$ cat src/rtl/alu_seq_flags.sv
// Sequential WIDTH-bit ALU with registered result/flags, a start/busy/done handshake
// and an optional iterative shift-add multiplier on op 4'h7.
module alu_seq_flags #(
    parameter int WIDTH  = 8,
    parameter bit MUL_EN = 1'b1
) (
    input  logic             clk,
    input  logic             rst,
    input  logic             start,
    input  logic [3:0]       op,
    input  logic [WIDTH-1:0] A,
    input  logic [WIDTH-1:0] B,
    input  logic             use_cin,
    output logic [WIDTH-1:0] result,
    output logic             negativo,
    output logic             zero,
    output logic             cout,
    output logic             overflow,
    output logic             busy,
    output logic             done
);

    localparam int CNT_W = (WIDTH > 2) ? $clog2(WIDTH) : 1;
    localparam logic [CNT_W-1:0] LAST = CNT_W'(WIDTH - 1);

    typedef enum logic {S_IDLE, S_MUL} state_t;

    state_t             state_q, state_d;
    logic [WIDTH-1:0]   result_q;
    logic               neg_q, zero_q, cout_q, ovf_q, done_q;
    logic [CNT_W-1:0]   cnt_q;
    logic [2*WIDTH-1:0] acc_q, mcand_q, acc_d;
    logic [WIDTH-1:0]   mplier_q;

    logic               is_mul, single_go, mul_go, mul_step, mul_last;
    logic [WIDTH-1:0]   opb, alu_res;
    logic [WIDTH:0]     sum;
    logic               cin, alu_cout, alu_ovf, alu_upd;

    // State register
    always_ff @(posedge clk) begin
        if (rst) state_q <= S_IDLE;
        else     state_q <= state_d;
    end

    // Next-state logic
    always_comb begin
        state_d = state_q;
        case (state_q)
            S_IDLE:  if (mul_go)   state_d = S_MUL;
            S_MUL:   if (mul_last) state_d = S_IDLE;
            default: state_d = S_IDLE;
        endcase
    end

    // FSM outputs; a start while multiplying is simply never accepted
    always_comb begin
        is_mul    = MUL_EN && (op == 4'h7);
        single_go = (state_q == S_IDLE) && start && !is_mul;
        mul_go    = (state_q == S_IDLE) && start && is_mul;
        mul_step  = (state_q == S_MUL);
        mul_last  = (state_q == S_MUL) && (cnt_q == LAST);
        busy      = (state_q == S_MUL);
    end

    // Single-cycle datapath: one WIDTH+1 adder shared by ADD/SUB/INC/DEC
    always_comb begin
        opb      = B;
        cin      = 1'b0;
        alu_res  = '0;
        alu_cout = 1'b0;
        alu_ovf  = 1'b0;
        alu_upd  = 1'b1;
        case (op)
            4'h0: begin opb = B;          cin = use_cin ? cout_q : 1'b0; end
            4'h1: begin opb = ~B;         cin = use_cin ? cout_q : 1'b1; end
            4'h2: begin opb = WIDTH'(1);  cin = 1'b0; end
            4'h3: begin opb = '1;         cin = 1'b0; end
            default: opb = B;
        endcase
        sum = {1'b0, A} + {1'b0, opb} + {{WIDTH{1'b0}}, cin};
        case (op)
            4'h0, 4'h1, 4'h2, 4'h3: begin
                alu_res  = sum[WIDTH-1:0];
                alu_cout = sum[WIDTH];
                alu_ovf  = (A[WIDTH-1] == opb[WIDTH-1]) && (sum[WIDTH-1] != A[WIDTH-1]);
            end
            4'h4:    alu_res = A & B;
            4'h5:    alu_res = A | B;
            4'h6:    alu_res = A ^ B;
            default: alu_upd = 1'b0;
        endcase
    end

    assign acc_d = mplier_q[0] ? (acc_q + mcand_q) : acc_q;

    // Multiplier operand/accumulator registers (pure data, no reset needed)
    always_ff @(posedge clk) begin
        if (mul_go) begin
            acc_q    <= '0;
            mcand_q  <= {{WIDTH{1'b0}}, A};
            mplier_q <= B;
        end else if (mul_step) begin
            acc_q    <= acc_d;
            mcand_q  <= mcand_q << 1;
            mplier_q <= mplier_q >> 1;
        end
    end

    // Result, flags, done pulse and iteration counter
    always_ff @(posedge clk) begin
        if (rst) begin
            result_q <= '0;
            neg_q    <= 1'b0;
            zero_q   <= 1'b0;
            cout_q   <= 1'b0;
            ovf_q    <= 1'b0;
            done_q   <= 1'b0;
            cnt_q    <= '0;
        end else begin
            done_q <= single_go || mul_last;
            if (mul_go)
                cnt_q <= '0;
            else if (mul_step)
                cnt_q <= cnt_q + 1'b1;
            if (single_go && alu_upd) begin
                result_q <= alu_res;
                neg_q    <= alu_res[WIDTH-1];
                zero_q   <= (alu_res == '0);
                cout_q   <= alu_cout;
                ovf_q    <= alu_ovf;
            end else if (mul_last) begin
                result_q <= acc_d[WIDTH-1:0];
                neg_q    <= acc_d[WIDTH-1];
                zero_q   <= (acc_d[WIDTH-1:0] == '0);
                cout_q   <= |acc_d[2*WIDTH-1:WIDTH];
                ovf_q    <= 1'b0;
            end
        end
    end

    assign result   = result_q;
    assign negativo = neg_q;
    assign zero     = zero_q;
    assign cout     = cout_q;
    assign overflow = ovf_q;
    assign done     = done_q;

endmodule

$ cat config.mk
export PLATFORM = asap7
export DESIGN_NAME = alu_seq_flags
export DESIGN_NICKNAME = d
export VERILOG_FILES = /design/src/rtl/alu_seq_flags.sv
export SDC_FILE = /design/constraint.sdc
export NUM_CORES = 1
export LEC_CHECK = 0
export BUFFER_PORTS_ARGS = -buffer_cell BUFx2_ASAP7_75t_R
export CORE_ASPECT_RATIO = 1.1
export CORE_UTILIZATION = 55
export CORNER = TC
export CTS_BUF_LIST = BUFx16f_ASAP7_75t_R
export CTS_CLUSTER_DIAMETER = 40
export CTS_CLUSTER_SIZE = 28
export DETAILED_ROUTE_END_ITERATION = 10
export MAX_ROUTING_LAYER = M5
export PLACE_DENSITY = 0.76
export SLEW_MARGIN = 0
export SYNTH_ARGS = -nofsm -noshare
export SYNTH_HDL_FRONTEND = slang
export SYNTH_SLANG_ARGS = --single-unit
$ cat constraint.sdc
# times in ps, capacitances in fF
create_clock -name clk -period 1465 [get_ports clk]
set_input_delay 146.5 -clock clk [delete_from_list [all_inputs] [get_ports clk]]
set_output_delay 146.5 -clock clk [all_outputs]
set_load 2 [all_outputs]
## Yosys cells after proc, flatten, opt, wreduce, memory -nomap -nowiden

Cells that the tools add are included.

- Output and inout port bits: 14
- Input port bits: 24
- Register bits after elaboration: 57

- Mux-type cells: 26
- Bitwise logic cells: 5
- Reductions and logical operators: 17
- Equality and inequality tests: 10
- Add/sub/neg operators: 4

Operator list:

| operator | number |
|---|---|
| $mux 8 | 6 |
| $pmux 8 s4 | 1 |
| $pmux 8 s3 | 1 |
| $add 16x16->16 | 1 |
| $eq 4x3->1 const B | 4 |
| $logic_not 8->1 | 2 |
| $mux 16 | 1 |
| $mux 1 | 15 |
| $add 8x8->9 | 1 |
| $add 9x1->9 | 1 |
| $and 8x8->8 | 1 |
| $eq 4x2->1 const B | 2 |
| $not 8->8 | 1 |
| $or 8x8->8 | 1 |
| $reduce_or 8->1 | 1 |
| $xor 8x8->8 | 1 |
| $reduce_or 7->1 | 1 |
| $logic_and 1x1->1 | 6 |
| $eq 4x1->1 const B | 1 |
| $logic_not 4->1 | 1 |
| $pmux 1 s2 | 2 |
| $reduce_bool 2->1 | 2 |
| $reduce_or 4->1 | 1 |
| $add 3x1->3 const B | 1 |
| other kinds (7) | 7 |

## Longest topological paths before layout

Gate-level depths: netlist (run 1).

- Word-level depth: 8
- Mapped depth: 16
- Mapped depth without buffers: 15

## Least setup slack after synthesis (run 1)

No wires, ideal clock.

- Kind: input -> register
- Start point: input op[0]
- End point: register zero_q (netlist: zero)
- Buffers on the path: 2
- Library setup time: 20.1 ps
- Data required time: 1444.9 ps
- Arrival time: 612.3 ps
- Slack: 832.6 ps
- Stages: 16
- Path through: BUFx2 -> BUFx2 -> AND2x2 -> XOR2x2 -> AO21x1 -> FAx1 -> INVx1 -> FAx1 -> NOR2x1 -> OR3x1 -> AO31x2 -> MAJx2 -> MAJx2 -> XOR2x2 -> OA211x2 -> OA211x2

- Cells in the longest elaborated chain, start to end: 7
- Elaborated cells on any way between the ends: 22
- Classes of those cells: 2 x add/sub; 7 x eq/ne; 5 x mux; 8 x reduce/logical

Ends and longest elaborated chain:

| what | line | text |
|---|---|---|
| start: declaration | 10 | `input logic [3:0] op,` |
| $eq 4x2->1 / $eq 4x1->1 (equally long branches) | 74, 82 |  |
| $pmux 8 s3 | 74 | `case (op)` |
| $add 8x8->9 | 81 | `sum = {1'b0, A} + {1'b0, opb} + {{WIDTH{1'b0}}, cin};` |
| $add 9x1->9 | 81 |  |
| $pmux 8 s4 | 82 | `case (op)` |
| $logic_not 8->1 | 129 | `zero_q <= (alu_res == '0);` |
| $mux 1 | 126 | `if (single_go && alu_upd) begin` |
| end signal: assignment | 129 |  |
| end signal: assignment | 135 | `zero_q <= (acc_d[WIDTH-1:0] == '0);` |
| end: declaration | 30 | `logic neg_q, zero_q, cout_q, ovf_q, done_q;` |

Parallel ways exist; a longest one is shown, timed or not.
A chain may end at the register's enable or synchronous reset.

## Worst setup path after layout (run 1)

- Start point: input op[2]
- End point: register zero_q (netlist: zero)

Same word-level chain as after synthesis.

==> results.tsv, run 1 <==
metric	value	unit
status	finished, final reports clean	
r2r-start	acc_q[1]$_SDFFE_PP0P_	
hold_start	mcand_q[7]$_DFFE_PP_	
die_area	174	um2
worst_pin_slew	138	ps
drt-pass1-iter-count	4	
gp_congestion	0.624	
hold_viol_final	0	
cp.arrival	654	ps
worstPathCellList	BUFx2 > NOR2x2 > AND2x2 > XOR2x2 > AO21x1 > FAx1 > INVx1 > FAx1 > NOR2x1 > OR3x1 > AO31x2 > MAJx2 > MAJx2 > XOR2x2 > OA211x2 > OA211x2	
syn_area	69.0	um2
relSlewSlack	56.9	%
dp_hpwl	1.07	mm
cp_max_fo	17	
placed_cells	653	
grt_pass1_vias	4711	
cts_tree	built	
synth_cells	566	
drive_above_1_share	33.1	%
ctsResizeCount	0	
fin_tns_setup	0	ps
grt_max_degree	40	
finalCritPeriodShare	42.7	%
vdd_drop_max	0.00194	V
htreeDepth	2	
ant_nets	0	
syn_avg_cell_area	0.122	um2
cts_hold_buf	0	
fmax	1.60	GHz
start_util	55.9	%
port_buffers	37	
min_to	mcand_q[8]$_SDFFE_PP0P_	
syn_to_final_growth	5.71	%
insertion_delay	41	ps
hold_path.class	flip-flop to flip-flop	
cts_made_buffers	5	
clock_sink_count	56	
crit_type	primary input to flip-flop	
cts_root_buffer	BUFx16f	
max_cap_viol_count	0	
clkTransAtPathRegs	12	ps
grt_first_pass_wirelength	2.22	mm
startpoint_type	primary input	
fin_skew	2.43	ps
routed-wl-m4	91	um
synth.yosys.seq_area_share	23.7	%
io_pins	38	
slowest_delay	46	ps
worstPathRequired	1494	ps
vias	5102	
overflow	0	
die_x	12.7	um
power_density	2800	nW/um2
clockBufferDepth	2	
rows	43	
wl_m2	518	um
nets	602	
routed_via_density	7.73	
nFillCells	659	
n_antenna_cell	0	
total_power	0.000204	W
finalCriticalPeriod	625	ps
drcViolationCount	0	
synth.top_cell.area_share	23.7	%
hold_depth	1	
p_leak	60.4	nW
routed_wl	1.38	mm
wire_per_inst	2.09	um
r2r_end	cout$_SDFFE_PP0P_	
setup_viol	0	
grt_usage	12.5	%
finalMaxSlewViolations	0	
drt_iter0_markers	135	
yosysWarnings	1	
synth.distinct_cells	44	
m3WireLength	742	um
slowest_stage	FAx1	
coreArea	124	um2
synth_area_leaders	DFFHQNx1, XNOR2x2, AO221x1	
final_cells	660	
reg2reg_depth	13	
rsz0062_at_grt	false	
die_y	13.7	um
critPathCaptureType	flip-flop	
syn_nets	594	
postCtsSetupBuffers	0	
ys_ff_latch	56	
yosysTopAreaCell	DFFHQNx1	
rrSetupSlack	991	ps
[worst max-delay path by stage]
stage | startpoint | to | slack, ps | depth (start not counted)
after global placement | op[2] | zero$_SDFFE_PP0P_ | 803 | 16
after CTS | op[2] | zero$_SDFFE_PP0P_ | 845 | 16
final | op[2] | zero$_SDFFE_PP0P_ | 840 | 16
after floorplan | op[0] | zero$_SDFFE_PP0P_ | 833 | 16
after global routing | op[2] | zero$_SDFFE_PP0P_ | 832 | 16
after detailed placement | op[2] | zero$_SDFFE_PP0P_ | 796 | 16
[where the power goes]
group / leakage, nW / internal, W / switching (W)
clock: 2.63 / 0.0000239 / 0.0000161
sequential: 12.6 / 0.0000631 / 0.0000155
combinational: 45.2 / 0.0000449 / 0.0000406
total: 60.4 / 0.000132 / 0.0000721
[through the flow]
| step | utilization [%] | worst slack [ps] | instance area, um2 | hold slack [ps] |
|---|---|---|---|---|
| 5_1_grt | 59.0 | 832 | 72.9 | 64.7 |
| 3_5_place_dp | 57.7 | 796 | 71.2 | 62.3 |
| 2_1_floorplan | - | 833 | 69.0 | 58.1 |
| 6_report | 59.0 | 840 | 72.9 | 62.3 |
| 3_3_place_gp | 57.7 | 803 | 71.2 | 61.1 |
| 4_1_cts | 59.0 | 845 | 72.9 | 62.8 |
[cells in the mapped netlist, drive strengths merged]
master / n
INV: 65
DFFHQN: 56
BUF: 38
AO21: 37
OR3: 35
AND3: 34
NAND2: 32
XNOR2: 32
AND2: 27
OAI21: 25
OA21: 24
AO221: 23
OR2: 15
AOI21: 14
OA211: 14
XOR2: 14
NOR2: 13
AO22: 10
MAJ: 8
AND4: 6
AOI211: 5
NOR3: 5
OAI22: 5
AO31: 4
FA: 4
OR4: 4
AND5: 3
AO32: 3
AOI221: 2
AOI22: 2
OA31: 2
AO211: 1
AO222: 1
AO33: 1
NAND3: 1
OR5: 1
[routing by layer]
metal,GRT usage [%],up-vias,part of all wire (%)
M7,-,-,0
M6,-,0,0
M5,2.27,0,2.1
M4,1.59,33,6.6
M3,21.3,260,54
M2,20.8,2819,37
M1,-,1990,-
[cells by family (layout without fill, tap and decap cells)]
family	after synthesis	count (layout)	synth area share, %
AOI/OAI and AO/OA	173	173	30.6
xor gates and xnor gates	46	46	10.7
adders and majority gates	12	12	2.70
and+or+nand+nor	176	176	23.5
buffers and inverters	103	111	8.73
DFF	56	56	23.7
[flip-flops by register name, indices dropped and copies added (netlist names)]
signal / cells
acc_q: 16
busy: 1
cnt_q: 3
cout: 1
done: 1
mcand_q: 16
mplier_q: 8
overflow: 1
result: 8
zero: 1
[worst max-delay path: cells and delay by family]
kind | cells | cell delay, ps
xor gates and xnor gates | 2 | 63
buffers and inverters | 2 | 53
AOI/OAI and AO/OA | 4 | 102
and+or+nand+nor | 4 | 141
adders and majority gates | 4 | 144
[area by class of cell]
class | instances | area [um2] | share of cell area (%)
clock inverters | 2 | 0.102 | 0.140
multi-input cells | 407 | 46.6 | 64.0
inverters | 65 | 2.87 | 3.94
clock buffers | 5 | 1.60 | 2.20
well taps | 86 | 2.51 | 3.44
repair buffers | 39 | 2.87 | 3.94
flip-flops and latches | 56 | 16.3 | 22.4
[placed cells by master (no fill, tap or decap), types with 23 or more instances in the layout]
| master | netlist | routed |
|---|---|---|
| INVx1 | 63 | 64 |
| DFFHQNx1 | 56 | 56 |
| BUFx2 | 32 | 37 |
| AO21x1 | 36 | 36 |
| OR3x1 | 35 | 35 |
| AND3x1 | 34 | 34 |
| NAND2x1 | 32 | 32 |
| XNOR2x2 | 30 | 30 |
| AND2x2 | 27 | 27 |
| OAI21x1 | 25 | 25 |
| OA21x2 | 24 | 24 |
| AO221x1 | 23 | 23 |
(Power assumes the default switching activity.)
==> inputs of run 2 (changes only) <==
--- a/config.mk
+++ b/config.mk
@@ -14,7 +14,7 @@
 export CTS_CLUSTER_SIZE = 28
 export DETAILED_ROUTE_END_ITERATION = 10
 export MAX_ROUTING_LAYER = M5
-export PLACE_DENSITY = 0.76
+export PLACE_DENSITY = 0.78
 export SLEW_MARGIN = 0
 export SYNTH_ARGS = -nofsm -noshare
 export SYNTH_HDL_FRONTEND = slang
==> constraint.sdc (replaced) <==
# times in ps, capacitances in fF
create_clock -name clk -period 510 [get_ports clk]
set_input_delay 51 -clock clk [delete_from_list [all_inputs] [get_ports clk]]
set_output_delay 51 -clock clk [all_outputs]
set_load 2 [all_outputs]
==> run 2 against run 1 <==
Against the previous run: largest cell class unchanged; sequential share of layout area decreased by 0.22 points; critical endpoint is now cout$_SDFFE_PP0P_; utilization increased by 0.59 points; non-clock buffer count increased by 8; worst setup slack got worse by 800 ps; hold slack got worse by 22 ps; total power increased to 2.9 times the previous value; via count increased by 2.0%; register-to-register slack got worse by 950 ps; highest routed layer unchanged; clock power increased to 2.9 times the previous value; critical path depth decreased by 3.
==> results.tsv, run 2 (synthesis results as in run 1) <==
metric	value	unit	change
power_density	8010	nW/um2	+190%
grt_use_m3	21.8	%	+0.51 points
routed_wl	1.40	mm	+0.94%
grt_first_pass_wirelength	2.27	mm	+2.2%
cts_root_buffer	BUFx16f		
vias	5202		+2.0%
nets	610		+1.3%
rsz0062_at_grt	false		
worst_pin_slew	171	ps	+32.7 ps
max_cap_viol_count	0		unchanged
drive_above_1_share	34.1	%	+0.98 points
grt_usage	12.7	%	+0.25 points
htreeDepth	2		unchanged
die_area	174	um2	unchanged
io_pins	38		unchanged
mostFrequentLayoutCells	INVx1, DFFHQNx1, BUFx2, AO21x1, OR3x1		
status	finished, final reports clean		
whs	40.0	ps	-22.4 ps
wire_per_inst	2.09	um	-0.12%
cp_max_fo	5		-12
cp.arrival	504	ps	-150 ps
drt_iter0_markers	157		+16%
worstPathRequired	547	ps	-947 ps
postCtsSetupBuffers	0		unchanged
crit_type	flip-flop to flip-flop		
relSlewSlack	46.7	%	-10 points
die_x	12.7	um	unchanged
syn_to_final_growth	6.76	%	
cts_hold_buf	0		unchanged
ant_nets	0		unchanged
finalMaxSlewViolations	0		unchanged
hold_path.class	primary input to flip-flop		
n_antenna_cell	0		unchanged
cts_tree	built		
gp_congestion	0.633		+1.4%
grtUsagem2	21.3	%	+0.51 points
ctsResizeCount	0		unchanged
drt-pass1-iter-count	4		unchanged
largestRegisters	acc_q x16, mcand_q x16		
coreArea	124	um2	unchanged
grt_max_degree	24		-40%
routed_via_density	7.80		+0.89%
dp_hpwl	1.09	mm	+1.7%
overflow	0		unchanged
startpoint_type	flip-flop		
die_y	13.7	um	unchanged
fin_tns_setup	0	ps	unchanged
cts_made_buffers	5		unchanged
vdd_drop_max	0.00489	V	+150%
use_m4	1.48	%	-0.11 points
clockBufferDepth	2		unchanged
grt.busiest_layer	M3		
drcViolationCount	0		unchanged
finalCritPeriodShare	91.5	%	
setup_viol	0		unchanged
rows	43		unchanged
clkTransAtPathRegs	12	ps	about the same
finalCriticalPeriod	467	ps	
insertion_delay	41	ps	about the same
clock_sink_count	56		unchanged
p_leak	61.5	nW	+1.7%
critPathCaptureType	flip-flop		
start_util	55.9	%	unchanged
hold_viol_final	0		unchanged
port_buffers	37		unchanged
grt_pass1_vias	4827		+2.5%
final_common_cell	INVx1		
fmax	2.14	GHz	
fin_skew	2.62	ps	+0.191 ps
-- run 2: cell types whose count changed in the layout (fill, tap and decap cells not counted), sizes merged --
cell,delta
BUF,+8
INV,-1
-- run 2: path summary, 6_finish.rpt --
kind,from,to,slack [ps],cells after the start
max,acc_q[1]$_SDFFE_PP0P_,cout$_SDFFE_PP0P_,43,13
min,rst,done$_SDFF_PP0_,40,2
max reg2reg,acc_q[1]$_SDFFE_PP0P_,cout$_SDFFE_PP0P_,43,13
min reg2reg,mcand_q[7]$_DFFE_PP_,mcand_q[8]$_SDFFE_PP0P_,61,1
-- run 2: cell type report --
type	count	area [um2]
clock buffer	5	1.60
clock inverter	1	0.0729
fill	652	49.8
inverter	65	2.87
multi-input combinational	407	46.7
sequential	56	16.3
tap	86	2.51
timing repair buffer	47	3.57
-- run 2: power breakdown --
| part | leakage [nW] | internal (W) | switching [W] |
|---|---|---|---|
| registers | 12.6 | 0.000181 | 0.0000411 |
| clock network | 2.63 | 0.0000687 | 0.0000476 |
| logic | 46.2 | 0.000131 | 0.000120 |
| total | 61.5 | 0.000381 | 0.000209 |
-- run 2: critical path: stages (launching register included) --
cell,delay (ps)
DFFHQNx1,66
AOI211x1,25
AO221x1,38
AND2x2,26
FAx1,29
OA21x2,30
OAI22x1,18
AOI22x1,36
AO221x1,37
OAI21x1,15
OA211x2,34
OR4x1,39
OR5x1,40
OA21x2,26
-- run 2: routing by layer --
layer	wire, um	vias up
M7	0	-
M6	0	0
M5	31	0
M4	109	32
M3	753	289
M2	501	2875
M1	-	2006
-- run 2: per-stage QoR --
stage	util [%]	setup slack (ps)	instance area, um2	total power [W]	std cells
floorplan	-	0.413	69.1	0.000450	566
global placement	58.3	20.8	72.0	0.000471	661
detailed placement	58.3	12.5	72.0	0.000476	661
CTS	59.6	41.3	73.7	0.000590	667
global route	59.6	29.4	73.7	0.000608	667
finish	59.6	43.3	73.7	0.000590	667
==> inputs of run 3 (changes only) <==
--- a/config.mk
+++ b/config.mk
@@ -5,7 +5,7 @@
 export SDC_FILE = /design/constraint.sdc
 export NUM_CORES = 1
 export LEC_CHECK = 0
-export BUFFER_PORTS_ARGS = -buffer_cell BUFx2_ASAP7_75t_R
+export BUFFER_PORTS_ARGS = -buffer_cell BUFx4_ASAP7_75t_R
 export CORE_ASPECT_RATIO = 1.1
 export CORE_UTILIZATION = 55
 export CORNER = TC
==> run 3 against run 2 <==
Against the previous run: sequential share of layout area decreased by 0.39 points; total power increased by 1.3%; utilization grew 1.1 points; design area rose by 1.8%; critical endpoint unchanged; sequential power barely moved; hold slack worse by 4.8 ps.
==> results.tsv, run 3 (synthesis results as in run 1) <==
metric	value	unit	change
grt_first_pass_wirelength	2.27	mm	-0.13%
start_util	55.9	%	unchanged
seq_power_share	37.1	%	-0.6 points
ant_nets	0		unchanged
cts_tree	built		
insertion_delay	42	ps	about the same
largestRegisters	acc_q x16, mcand_q x16		
worst_pin_slew	122	ps	-48.8 ps
worstPathRequired	547	ps	about the same
status	finished, final reports clean		
coreArea	124	um2	unchanged
swShare	35.5	%	+0.037 points
drt-pass1-iter-count	4		unchanged
drt_iter0_markers	165		+5.1%
pwr-share-comb	42.7	%	about the same
io_pins	38		unchanged
cts_hold_buf	0		unchanged
clock_sink_count	56		unchanged
postCtsSetupBuffers	0		unchanged
clkTransAtPathRegs	14	ps	about the same
crit_type	flip-flop to flip-flop		
drcViolationCount	0		unchanged
worstPathCellList	AOI211x1 > AO221x1 > AND2x2 > FAx1 > OA21x2 > OAI22x1 > AOI22x1 > AO221x1 > OAI21x1 > OA211x2 > OR4x1 > OR5x1 > OA21x2		
placed_cells	662		+0.15%
p_leak	64.1	nW	+4.3%
nets	611		+0.16%
p_int	0.000385	W	+1.2%
cts_root_buffer	BUFx16f		
die_x	12.7	um	unchanged
drive_above_1_share	34.4	%	+0.34 points
grt_usage	12.7	%	about the same
syn_to_final_growth	8.68	%	
max_cap_viol_count	0		unchanged
cts_made_buffers	5		unchanged
p_clk_share	20.2	%	+0.5 points
vias	5187		-0.29%
die_y	13.7	um	unchanged
rsz0062_at_grt	false		
final_cells	670		+0.45%
final_common_cell	INVx1		
p_sw	0.000212	W	+1.4%
grt_max_degree	28		+17%
setup_viol	0		unchanged
mostFrequentLayoutCells	INVx1, DFFHQNx1, BUFx4, AO21x1, OR3x1		
hold_viol_final	0		unchanged
dp_hpwl	1.10	mm	+0.94%
critPathCaptureType	flip-flop		
fin_tns_setup	0	ps	unchanged
slowest_delay	65	ps	about the same
grt_pass1_vias	4811		-0.33%
clockBufferDepth	2		unchanged
wire_per_inst	2.10	um	+0.48%
cp.buffers_inverters	0		unchanged
cp_max_fo	5		unchanged
finalCritPeriodShare	92.6	%	+1.0 points
slowest_stage	DFFHQNx1		
routed_wl	1.41	mm	+0.93%
routed_via_density	7.74		-0.73%
port_buffers	37		unchanged
vdd_drop_max	0.00544	V	+11%
finalCriticalPeriod	472	ps	+5.32 ps
startpoint_type	flip-flop		
finalMaxSlewViolations	0		unchanged
multi_input_area	46.7	um2	unchanged
power_density	7970	nW/um2	-0.53%
die_area	174	um2	unchanged
gp_congestion	0.627		-0.89%
htreeDepth	2		unchanged
rows	43		unchanged
relSlewSlack	61.9	%	+15 points
fmax	2.12	GHz	-1.1%
total_power	0.000597	W	+1.3%
overflow	0		unchanged
n_antenna_cell	0		unchanged
crit_family	compound AO/OA/AOI/OAI gates		
hold_path.class	primary input to flip-flop		
nFillCells	650		-0.31%
ctsResizeCount	0		unchanged
fin_skew	3.24	ps	+0.621 ps
regArea	16.3	um2	unchanged
cp.arrival	509	ps	+6 ps
[run 3: power by group through the flow]
stage | Combinational [W] | Clock, W | Sequential, W
global placement | 0.000250 | 0 | 0.000225
detailed placement | 0.000254 | 0 | 0.000225
finish | 0.000255 | 0.000120 | 0.000222
floorplan | 0.000241 | 0 | 0.000210
CTS | 0.000255 | 0.000121 | 0.000222
global route | 0.000266 | 0.000126 | 0.000225
[run 3: final timing paths]
| path | startpoint | end | slack, ps | depth (start not counted) |
|---|---|---|---|---|
| worst min register to register | mcand_q[7]$_DFFE_PP_ | mcand_q[8]$_SDFFE_PP0P_ | 61 | 1 |
| worst max register to register | acc_q[1]$_SDFFE_PP0P_ | cout$_SDFFE_PP0P_ | 38 | 13 |
| worst min-delay path | rst | done$_SDFF_PP0_ | 35 | 2 |
| worst max-delay path | acc_q[1]$_SDFFE_PP0P_ | cout$_SDFFE_PP0P_ | 38 | 13 |
[run 3: through the flow]
stage	utilization [%]	hold slack [ps]	worst slack (ps)	instance area (um2)
CTS	60.7	34.6	37.0	75.0
global placement	59.2	61.2	16.2	73.1
finish	60.7	35.2	38.0	75.0
detailed placement	59.2	62.2	11.0	73.1
floorplan	-	58.1	0.413	69.1
global route	60.7	35.5	21.3	75.0
[run 3: worst register-to-register path, delay by kind of cell (launching register included)]
kind | cells | stage delay, ps
adders and majority gates | 1 | 30
and+or+nand+nor | 3 | 108
AOI/OAI and AO/OA | 9 | 265
DFF | 1 | 65
[run 3: metal layers]
metal / GRT usage, % / share of wire (%) / up-vias / wire length [um]
M3: 22.2 / 55 / 296 / 770
M4: 1.36 / 7.7 / 38 / 109
M2: 21.2 / 35 / 2842 / 497
M1: - / - / 2011 / -
M5: 2.11 / 2.2 / 0 / 31
M7: - / 0 / - / 0
M6: - / 0 / 0 / 0
[run 3: cell type report]
| class | count | share of cell area [%] |
|---|---|---|
| clock buffers | 5 | 2.14 |
| clock inverters | 3 | 0.311 |
| inverters | 65 | 3.83 |
| multi-input cells | 407 | 62.3 |
| flip-flops and latches | 56 | 21.8 |
| well taps | 86 | 3.34 |
| repair buffers | 48 | 6.32 |
